[src/rtl/csa_pkg.sv]
// Shared types and defaults for the carry-save streaming accumulator.
package csa_pkg;

    localparam int DEF_IN_W  = 8;
    localparam int DEF_ACC_W = 16;
    localparam int DEF_GROUP = 4;
    localparam int DEF_CNT_W = 8;

    typedef enum logic [1:0] {
        ST_ACCUM   = 2'd0,
        ST_RESOLVE = 2'd1,
        ST_HOLD    = 2'd2
    } state_e;

    function automatic logic maj3(input logic a, input logic b, input logic c);
        return (a & b) | (a & c) | (b & c);
    endfunction

endpackage

[src/rtl/csa_cla_adder.sv]
// Combinational carry-lookahead adder: per-group generate/propagate with a
// group-carry chain, then bit sums rebuilt inside each group from its carry-in.
module csa_cla_adder #(
    parameter int ACC_W = 16,
    parameter int GROUP = 4
) (
    input  logic [ACC_W-1:0] a,
    input  logic [ACC_W-1:0] b,
    input  logic             cin,
    output logic [ACC_W-1:0] sum,
    output logic             cout
);

    localparam int NG = ACC_W / GROUP;

    logic [ACC_W-1:0] g;
    logic [ACC_W-1:0] p;
    logic [NG:0]      gc;
    logic             grp_g;
    logic             grp_p;
    logic             c;

    assign g = a & b;
    assign p = a ^ b;

    always_comb begin
        gc    = '0;
        gc[0] = cin;
        sum   = '0;
        grp_g = 1'b0;
        grp_p = 1'b0;
        c     = 1'b0;
        // Group carries depend only on group G/P, never on bit-level ripple.
        for (int k = 0; k < NG; k++) begin
            grp_g = 1'b0;
            grp_p = 1'b1;
            for (int i = 0; i < GROUP; i++) begin
                grp_g = g[k*GROUP+i] | (p[k*GROUP+i] & grp_g);
                grp_p = grp_p & p[k*GROUP+i];
            end
            gc[k+1] = grp_g | (grp_p & gc[k]);
        end
        for (int k = 0; k < NG; k++) begin
            c = gc[k];
            for (int i = 0; i < GROUP; i++) begin
                sum[k*GROUP+i] = p[k*GROUP+i] ^ c;
                c = g[k*GROUP+i] | (p[k*GROUP+i] & c);
            end
        end
    end

    assign cout = gc[NG];

endmodule

[src/rtl/csa_accumulator.sv]
// Streaming multi-operand adder: running total kept as sum/carry vectors,
// resolved by one registered CLA pass on the last operand of a packet.
//
// state      | meaning
// -----------+-----------------------------------------------------------
// ST_ACCUM   | accepting operands, 3:2 compress into S/C each beat
// ST_RESOLVE | one cycle: S+C through the CLA into the output registers
// ST_HOLD    | result presented, waiting for out_ready; then clear and accept
module csa_accumulator
    import csa_pkg::*;
#(
    parameter int IN_W  = DEF_IN_W,
    parameter int ACC_W = DEF_ACC_W,
    parameter int GROUP = DEF_GROUP,
    parameter int CNT_W = DEF_CNT_W
) (
    input  logic             clk,
    input  logic             rst,
    input  logic             in_valid,
    output logic             in_ready,
    input  logic [IN_W-1:0]  in_data,
    input  logic             in_last,
    output logic             out_valid,
    input  logic             out_ready,
    output logic [ACC_W-1:0] out_data,
    output logic             out_ovf,
    output logic [CNT_W-1:0] out_count
);

    state_e state_q, state_d;

    logic [ACC_W-1:0] s_q, s_d;
    logic [ACC_W-1:0] c_q, c_d;
    logic             ovf_acc_q, ovf_acc_d;
    logic [CNT_W-1:0] cnt_q, cnt_d;
    logic [ACC_W-1:0] out_data_q, out_data_d;
    logic             out_ovf_q, out_ovf_d;
    logic [CNT_W-1:0] out_count_q, out_count_d;

    logic [ACC_W-1:0] x;
    logic [ACC_W-1:0] maj;
    logic [ACC_W-1:0] cla_sum;
    logic             cla_cout;

    always_comb begin
        x = '0;
        x[IN_W-1:0] = in_data;
        maj = '0;
        for (int i = 0; i < ACC_W; i++) begin
            maj[i] = maj3(s_q[i], c_q[i], x[i]);
        end
    end

    csa_cla_adder #(
        .ACC_W (ACC_W),
        .GROUP (GROUP)
    ) u_cla (
        .a    (s_q),
        .b    (c_q),
        .cin  (1'b0),
        .sum  (cla_sum),
        .cout (cla_cout)
    );

    assign in_ready  = (state_q == ST_ACCUM);
    assign out_valid = (state_q == ST_HOLD);
    assign out_data  = out_data_q;
    assign out_ovf   = out_ovf_q;
    assign out_count = out_count_q;

    always_comb begin
        state_d     = state_q;
        s_d         = s_q;
        c_d         = c_q;
        ovf_acc_d   = ovf_acc_q;
        cnt_d       = cnt_q;
        out_data_d  = out_data_q;
        out_ovf_d   = out_ovf_q;
        out_count_d = out_count_q;
        case (state_q)
            ST_ACCUM: begin
                if (in_valid) begin
                    s_d = s_q ^ c_q ^ x;
                    c_d = maj << 1;
                    // The carry bit shifted out of the top is weight 2^ACC_W.
                    ovf_acc_d = ovf_acc_q | maj[ACC_W-1];
                    cnt_d = (cnt_q == {CNT_W{1'b1}}) ? cnt_q : cnt_q + 1'b1;
                    if (in_last) begin
                        state_d = ST_RESOLVE;
                    end
                end
            end
            ST_RESOLVE: begin
                out_data_d  = cla_sum;
                out_ovf_d   = ovf_acc_q | cla_cout;
                out_count_d = cnt_q;
                state_d     = ST_HOLD;
            end
            ST_HOLD: begin
                if (out_ready) begin
                    s_d       = '0;
                    c_d       = '0;
                    ovf_acc_d = 1'b0;
                    cnt_d     = '0;
                    state_d   = ST_ACCUM;
                end
            end
            default: begin
                state_d = ST_ACCUM;
            end
        endcase
    end

    always_ff @(posedge clk or posedge rst) begin
        if (rst) begin
            state_q     <= ST_ACCUM;
            s_q         <= '0;
            c_q         <= '0;
            ovf_acc_q   <= 1'b0;
            cnt_q       <= '0;
            out_data_q  <= '0;
            out_ovf_q   <= 1'b0;
            out_count_q <= '0;
        end else begin
            state_q     <= state_d;
            s_q         <= s_d;
            c_q         <= c_d;
            ovf_acc_q   <= ovf_acc_d;
            cnt_q       <= cnt_d;
            out_data_q  <= out_data_d;
            out_ovf_q   <= out_ovf_d;
            out_count_q <= out_count_d;
        end
    end

endmodule

[config.mk]
export PLATFORM = asap7
export DESIGN_NAME = csa_accumulator
export DESIGN_NICKNAME = d
export VERILOG_FILES = /design/src/rtl/csa_pkg.sv /design/src/rtl/csa_cla_adder.sv /design/src/rtl/csa_accumulator.sv
export SDC_FILE = /design/constraint.sdc
export NUM_CORES = 1
export LEC_CHECK = 0
export ABC_AREA = 1
export BUFFER_PORTS_ARGS = -buffer_cell BUFx2_ASAP7_75t_R
export CAP_MARGIN = 30
export CORE_ASPECT_RATIO = 1.2
export CORE_UTILIZATION = 35
export CORNER = TC
export DETAILED_ROUTE_END_ITERATION = 8
export GPL_TIMING_DRIVEN = 1
export PLACE_DENSITY = 0.59
export SLEW_MARGIN = 30
export SYNTH_ARGS = -nofsm -noshare
export SYNTH_HDL_FRONTEND = slang
export SYNTH_SLANG_ARGS = --single-unit
[constraint.sdc]
# times in ps, capacitances in fF
create_clock -name clk -period 550 [get_ports clk]
set_input_delay 55 -clock clk [delete_from_list [all_inputs] [get_ports clk]]
set_output_delay 55 -clock clk [all_outputs]
set_load 5 [all_outputs]
==> flow_summary.ini, run 1 <==
[status]
status = finished, final reports clean

[placement]
dp.cells = 599
dp_hpwl_um = 759
port_buffers = 39
placed_cell_area_um2 = 64.9
place_congestion = 0.532

[clocking]
cts_resized = 0
hold_buffers = 0
clk_pin_slew_ps = 22
cts_sinks = 67
clk_latency_ps = 62
htree_num_levels = 3
cts_tree = done
cts.path.max_buffers = 2
postCtsSetupBuffers = 0
cts_inserted_buffers = 9
cts_root_buf = BUFx4

[drt]
drt-initial-drc-count = 149
num_vias = 3659
drt-vias-per-instance = 5.96
drt-total-wl_mm = 1.05
drt_pass1_iterations = 6
wl_per_cell_um = 1.70
antenna_left = 0
drcViolationCount = 0

[sta]
relSlewSlack = 0.399
slew_violations = 0
rsz0062_at_grt = false
fmax_mhz = 2200
skew_ps = 4.80
tightest_slew_ps = 192
fin_setup_tns_ps = 0
hold_viol = 0
period_share = 0.827
setup_viol = 0
fin_crit_ps = 455

[logic_synthesis]
yosys_most_used_dff = DFFASRHQNx1
ys_seq_area_frac = 0.447
syn_inst = 401
synth_seq_cells = 67
synth.lib_cells_used.distinct = 32
synth.avg_cell_area_um2 = 0.142
async_flop_share = 1.00
yosysWarningCount = 1
syn-cell-area_um2 = 56.8

[worst_setup_path]
worstPathRequired_ps = 593
worst-path-max-fanout = 3
startpoint_type = flip-flop
critical_path_class = flip-flop to flip-flop
end_kind = flip-flop
ff2ff_path_depth = 16
worstPathArrival_ps = 498

[die]
fp.dieArea_um2 = 218
die_height_um = 16.0
rows = 51
die_w_um = 13.6
io_pins = 40
core_region_area_um2 = 159
initial_core_util = 0.357

[finish]
final_core_util = 0.417
instances_no_fill = 614
fillCellCount = 836
layout-drive-gt1-share = 0.203
stdcell_area_um2 = 66.3
nets = 532
n_antenna_cell = 0
area_delta_synth_final_pct = 16.7

[global_routing]
grt_max_degree = 43
first_global_vias = 3597
overflow = 0
grt.total_usage = 0.0634
grt_pass1_wl_mm = 1.73

[worst_hold_path]
hp-class = primary input to flip-flop
hold_depth = 2

[power]
ir_worst_vdd_mv = 1.88
p_per_area_nw_per_um2 = 10100
leakagePower_nw = 41.0

[run]
cap_violations = 0
flip-flops by register name (all words and copies together) (netlist names):
name       cells
out_data      16
s_q           16
c_q           15
cnt_q          8
out_count      8
state_q        2
out_ovf        1
ovf_acc_q      1
cells in the final DEF, fill, tap and decap left out:
master       Yosys  layout
INVx1           74      73
TIEHIx1          1      67
OR2x2            2       2
AND3x4           1       1
AO32x1          14      14
NOR2x2           1       1
XNOR2x2         12      12
BUFx8            0       1
NOR3x1           2       2
NAND3x1          4       4
INVx3            1       3
NAND2x2          1       1
BUFx2            8      42
OAI21x1         15      15
DFFASRHQNx1     67      67
AOI22x1          3       3
AND3x1           4       4
XOR2x2          14      14
MAJx2            1       1
INVx4            1       1
BUFx3            2       1
NOR2x1          53      53
OAI22x1          2       2
NAND2x1         28      28
AOI211x1         1       1
FAx1            11      11
OA21x2           2       2
AOI21x1         14      14
AND2x2           8       8
INVx2            2       3
OR3x1           12      12
AO21x1          38      38
AND2x4           2       2
BUFx4            0       9
path summary, 6_finish.rpt:
kind,from,to,slack (ps)
min in group asynchronous,rst,s_q[11]$_DFFE_PP0P_,37
setup / recovery,s_q[1]$_DFFE_PP0P_,out_data[15]$_DFFE_PP0P_,95
max in group asynchronous,rst,s_q[1]$_DFFE_PP0P_,389
hold / removal,in_last,state_q[0]$_DFFE_PP0P_,6
setup reg to reg,s_q[1]$_DFFE_PP0P_,out_data[15]$_DFFE_PP0P_,95
hold reg to reg,s_q[1]$_DFFE_PP0P_,s_q[1]$_DFFE_PP0P_,61
metal layers:
metal  wire length, um  share of wire  GRT usage
M7                   0              0          0
M6                   0              0          0
M5                  36          0.034     0.0201
M4                  48          0.046     0.0161
M3                 573           0.55      0.141
M2                 388           0.37      0.130
critical path: stages, from the launching register on:
cell and delay [ps]:
DFFASRHQNx1 71, NOR2x1 30, FAx1 28, INVx1 18, FAx1 34, AOI21x1 15
INVx1 13, NOR2x1 14, AOI21x1 16, AOI21x1 16, OR2x2 28, FAx1 21
INVx1 18, FAx1 30, FAx1 28, XOR2x2 40, AO21x1 17
synthesized netlist by cell type (3+ instances only):
library cell  count  area (um^2)
AND2x2            8        0.700
AND3x1            4        0.350
AO21x1           38         3.32
AO32x1           14         1.63
AOI21x1          14         1.63
AOI22x1           3        0.437
BUFx2             8        0.583
DFFASRHQNx1      67         25.4
FAx1             11         2.25
INVx1            74         3.24
NAND2x1          28         2.45
NAND3x1           4        0.642
NOR2x1           53         4.64
OAI21x1          15         1.75
OR3x1            12         1.05
XNOR2x2          12         1.92
XOR2x2           14         2.25
logic make-up (layout without fill, tap and decap cells):
kind of cell	Yosys count	in the layout	share of synthesized area
xor+xnor	26	26	0.0734
compound gates	89	89	0.166
flops	67	67	0.447
buf+inv	88	133	0.0752
fa+ha+maj	12	12	0.0418
other cells	1	67	0.000770
simple gates	118	118	0.196
stage by stage:
step,hold slack [ps],worst slack (ps),total power [mW]
final,6.18,95.3,0.671
after global routing,1.48,69.9,0.700
after CTS,4.72,90.1,0.678
after detailed placement,60.6,93.5,0.586
after global placement,58.3,97.4,0.584
after floorplan,57.2,118,0.531
power by group:
part / total (mW) / internal, mW / switching [mW] / leakage (nW)
Combinational: 0.342 / 0.151 / 0.191 / 28.9
Clock: 0.0911 / 0.0422 / 0.0489 / 1.67
Sequential: 0.238 / 0.187 / 0.0514 / 10.4
Total: 0.671 / 0.380 / 0.291 / 41.0
cell type report:
cell class	instances	area (um^2)	share of cell area
clock buffer	13	1.31	0.0198
clock inverter	2	0.146	0.00220
inverter	78	3.53	0.0532
multi-input combinational	245	27.1	0.409
sequential	67	25.4	0.383
tap	102	2.97	0.0448
tie	67	2.93	0.0442
timing repair buffer	40	2.93	0.0442
No activity file was read; power rests on OpenSTA's default activity.
==> run 2: changes to the inputs <==
==> constraint.sdc (replaced) <==
# times in ps, capacitances in fF
create_clock -name clk -period 420 [get_ports clk]
set_input_delay 42 -clock clk [delete_from_list [all_inputs] [get_ports clk]]
set_output_delay 42 -clock clk [all_outputs]
set_load 5 [all_outputs]
==> flow_summary.ini, run 2 (synthesized netlist as in run 1, its figures left out) <==
[status]
status = complete, but fails checks
failed_checks = negative setup slack

[die]
die_height_um = 16.0
core_region_area_um2 = 159
initial_core_util = 0.357
rows = 51
die_w_um = 13.6
io_pins = 40
fp.dieArea_um2 = 218

[finish]
layout-drive-gt1-share = 0.233
area_delta_synth_final_pct = 20.7
nets = 549
final_core_util = 0.431
n_antenna_cell = 0
mostFrequentLayoutCells = INVx1, DFFASRHQNx1, TIEHIx1
instances_no_fill = 631
stdcell_area_um2 = 68.6
final_common_cell = INVx1

[placement]
dp_hpwl_um = 768
place_congestion = 0.531
port_buffers = 39
placed_cell_area_um2 = 66.0
place_ws_ps = -15.1
dp.cells = 611

[drt]
wl_per_cell_um = 1.68
num_vias = 3667
drt_pass1_iterations = 3
drt-vias-per-instance = 5.81
drt-total-wl_mm = 1.06
antenna_left = 0
drcViolationCount = 0
drt-initial-drc-count = 82

[worst_setup_path]
end_kind = flip-flop
worstPathArrival_ps = 476
rrSetupSlack_ps = -12
worstPathRequired_ps = 464
crit_chain = NOR2x1 -> FAx1 -> INVx1 -> FAx1 -> AOI21x1 -> INVx1 -> NOR2x1 -> AOI21x1 -> AOI21x1 -> OR2x2 -> FAx1 -> INVx1 -> FAx1 -> FAx1 -> XOR2x2 -> AO21x1
worst_path_most_repeated_cell = FAx1
ff2ff_path_depth = 16
r2r-end = out_data[15]$_DFFE_PP0P_
critical_path_class = flip-flop to flip-flop
cpPeakStageDelay_ps = 63
r2r_start = c_q[1]$_DFFE_PP0P_
worst-path-max-fanout = 2
crit_slowest_cell = DFFASRHQNx1
startpoint_type = flip-flop

[sta]
setup_viol = 1
hold_ws_ps = 0.947
period_share = 1.03
fin_crit_ps = 432
relSlewSlack = 0.627
setup_slack_ps = -11.8
slew_violations = 0
tightest_slew_ps = 119
hold_viol = 0
fmax_mhz = 2320
rsz0062_at_grt = true
fin_setup_tns_ps = -11.8
skew_ps = 4.69

[power]
power.total_mw = 0.923
p_per_area_nw_per_um2 = 13500
ir_worst_vdd_mv = 2.58
leakagePower_nw = 44.6

[run]
cap_violations = 0

[clocking]
cts_sinks = 67
htree_num_levels = 3
cts_inserted_buffers = 9
clk_latency_ps = 63
cts.path.max_buffers = 2
cts_tree = done
cts_root_buf = BUFx4
clk_pin_slew_ps = 20

[global_routing]
overflow = 0
grt_pass1_wl_mm = 1.73
grt.total_usage = 0.0639
first_global_vias = 3642
grt_max_degree = 44

[worst_hold_path]
hp-class = primary input to async pin
[run 2: layer usage]
metal  share of wire  global-route usage  wire length (um)  up-vias
M1                 -                   -                 -     1423
M2              0.37               0.133               394     2063
M3              0.53               0.138               563      143
M4             0.056              0.0161                59       38
M5             0.041              0.0234                44        0
M6                 0                   0                 0        0
M7                 0                   0                 0        -
[run 2: worst max path at each step]
| stage | endpoint | slack [ps] | from |
|---|---|---|---|
| 6_report | out_data[15]$_DFFE_PP0P_ | -12 | c_q[1]$_DFFE_PP0P_ |
| 3_5_place_dp | out_data[15]$_DFFE_PP0P_ | -15 | c_q[1]$_DFFE_PP0P_ |
| 2_1_floorplan | out_data[15]$_DFFE_PP0P_ | -12 | s_q[1]$_DFFE_PP0P_ |
| 3_3_place_gp | out_data[15]$_DFFE_PP0P_ | -11 | c_q[1]$_DFFE_PP0P_ |
| 5_1_grt | out_data[15]$_DFFE_PP0P_ | -39 | c_q[1]$_DFFE_PP0P_ |
| 4_1_cts | out_data[15]$_DFFE_PP0P_ | -17 | c_q[1]$_DFFE_PP0P_ |
[run 2: layout make-up]
cell class	instances	area (um^2)
fill	835	90.6
multi-input combinational	245	27.1
tie	67	2.93
tap	102	2.97
clock buffer	15	1.85
inverter	78	3.56
timing repair buffer	57	4.74
sequential	67	25.4
[run 2: worst max-delay path, delay by kind of cell (launching register included)]
family | cells | cell delay [ps]
DFF | 1 | 63
AOI/OAI and AO/OA | 4 | 64
adders and majority gates | 5 | 136
xor gates and xnor gates | 1 | 40
and+or+nand+nor | 3 | 63
buffers and inverters | 3 | 48
[run 2: power by group]
part           internal, mW  leakage (nW)  switching [mW]
Combinational         0.213          31.8           0.258
Clock                0.0807          2.37          0.0632
Sequential            0.245          10.4          0.0631
Total                 0.538          44.6           0.384
[run 2: what timing repair did]
| item | in CTS | in global routing |
|---|---|---|
| endpoints found under the setup margin | 3 | 6 |
| resized for setup | 2 | 0 |
| pin swaps | 5 | 1 |
| hold endpoints to repair | 1 | 10 |
| hold buffers | 1 | 1 |
| setup buffers | 1 | 0 |
==> run 3: changes to the inputs <==
--- a/config.mk
+++ b/config.mk
@@ -14,6 +14,7 @@
 export DETAILED_ROUTE_END_ITERATION = 8
 export GPL_TIMING_DRIVEN = 1
 export PLACE_DENSITY = 0.59
+export RECOVER_POWER = 25
 export SLEW_MARGIN = 30
 export SYNTH_ARGS = -nofsm -noshare
 export SYNTH_HDL_FRONTEND = slang
==> flow_summary.ini, run 3 (synthesized netlist as in run 1, its figures left out) <==
[worst_setup_path]
r2r-end = out_data[15]$_DFFE_PP0P_
ff2ff_path_depth = 16
rrSetupSlack_ps = -12
end_kind = flip-flop
r2r_start = c_q[1]$_DFFE_PP0P_
worst-path-max-fanout = 2
startpoint_type = flip-flop
critical_path_class = flip-flop to flip-flop
worstPathArrival_ps = 476
worstPathRequired_ps = 464

[sta]
slew_violations = 0
skew_ps = 4.69
fin_crit_ps = 432
setup_slack_ps = -11.8
rsz0062_at_grt = true
fmax_mhz = 2320
hold_viol = 0
period_share = 1.03
setup_viol = 1
tightest_slew_ps = 120
relSlewSlack = 0.626

[power]
power.total_mw = 0.923
p_per_area_nw_per_um2 = 13500
ir_worst_vdd_mv = 2.59
leakagePower_nw = 44.0

[drt]
wl_m4_um = 57
drt-initial-drc-count = 97
drcViolationCount = 0
drt-vias-per-instance = 5.85
drt_pass1_iterations = 3
m3WireLength_um = 563
drt-m2-wl_um = 396
num_vias = 3689
wl_per_cell_um = 1.68
antenna_left = 0
drt-total-wl_mm = 1.06

[finish]
n_antenna_cell = 0
fillCellCount = 834
final_core_util = 0.429
multi_input_area_um2 = 27.1
instances_no_fill = 631
nets = 549
final_common_cell = INVx1
layout-drive-gt1-share = 0.231
area_delta_synth_final_pct = 20.1
seqCellArea_um2 = 25.4
mostFrequentLayoutCells = INVx1, DFFASRHQNx1, TIEHIx1

[placement]
place_ws_ps = -15.1
place_congestion = 0.531
dp_hpwl_um = 768
dp.cells = 611
port_buffers = 39

[global_routing]
grt_use_m3 = 0.138
overflow = 0
first_global_vias = 3642
grt.total_usage = 0.0639
grt-busiest-layer = M3
gr-usage-m2 = 0.133
grt_pass1_wl_mm = 1.73
grt.m4_usage = 0.0161
grt_max_degree = 44

[worst_hold_path]
hp-class = primary input to flip-flop
hold_depth = 2
holdPathEnd = c_q[1]$_DFFE_PP0P_
hp-start = in_data[0]

[clocking]
cts_inserted_buffers = 9
cts_sinks = 67
cts_tree = done
cts.path.max_buffers = 2
clk_pin_slew_ps = 20
htree_num_levels = 3
cts_root_buf = BUFx4
clk_latency_ps = 63

[status]
status = complete, but fails checks
failed_checks = negative setup slack

[die]
die_w_um = 13.6
die_height_um = 16.0
rows = 51
core_region_area_um2 = 159
initial_core_util = 0.357
fp.dieArea_um2 = 218
io_pins = 40

[run]
cap_violations = 0
## run 3: how the worst max path moves through the flow
stage | start | to | slack, ps | depth (start not counted)
floorplan | s_q[1]$_DFFE_PP0P_ | out_data[15]$_DFFE_PP0P_ | -12 | 16
global placement | c_q[1]$_DFFE_PP0P_ | out_data[15]$_DFFE_PP0P_ | -11 | 16
detailed placement | c_q[1]$_DFFE_PP0P_ | out_data[15]$_DFFE_PP0P_ | -15 | 16
CTS | c_q[1]$_DFFE_PP0P_ | out_data[15]$_DFFE_PP0P_ | -17 | 16
global route | c_q[1]$_DFFE_PP0P_ | out_data[15]$_DFFE_PP0P_ | -39 | 16
finish | c_q[1]$_DFFE_PP0P_ | out_data[15]$_DFFE_PP0P_ | -12 | 16
## run 3: metrics by stage
stage	hold WS, ps	area (um^2)	TNS, ps
6_report	6.32	68.2	-11.8
5_1_grt	1.86	68.2	-108
4_1_cts	4.81	68.0	-22.6
3_5_place_dp	62.6	66.0	-16.2
3_3_place_gp	62.7	66.0	-11.4
2_1_floorplan	44.3	59.7	-11.5
## run 3: where the power goes
group	leakage [nW]	switching (mW)	internal, mW	total [mW]
registers	10.4	0.0632	0.245	0.308
logic	31.2	0.259	0.212	0.471
clock network	2.37	0.0632	0.0807	0.144
total	44.0	0.385	0.537	0.923
## run 3: cell type report
type                    count  share of cell area
flip-flops and latches     67               0.372
multi-input cells         245               0.397
well taps                 102              0.0436
tie cells                  67              0.0430
inverters                  78              0.0519
clock buffers              15              0.0271
repair buffers             57              0.0648
## run 3: worst max-delay path: stages, from the launching register on
cell and delay [ps]:
DFFASRHQNx1 63, NOR2x1 22, FAx1 24, INVx1 17
FAx1 33, AOI21x1 15, INVx1 13, NOR2x1 14
AOI21x1 16, AOI21x1 15, OR2x2 27, FAx1 20
INVx1 18, FAx1 30, FAx1 29, XOR2x2 40
AO21x1 18
## run 3: repair_timing
| action | CTS | global route |
|---|---|---|
| setup endpoints to repair | 3 | 6 |
| hold buffers | 1 | 1 |
| pin swaps | 5 | 1 |
| gates resized for setup | 2 | 0 |
| endpoints found under the hold margin | 1 | 10 |
| setup buffers | 1 | 0 |
## run 3: layer usage
metal,up-vias,share of wire
M1,1423,-
M2,2094,0.37
M3,134,0.53
M4,38,0.054
M5,0,0.041
M6,0,0
M7,-,0
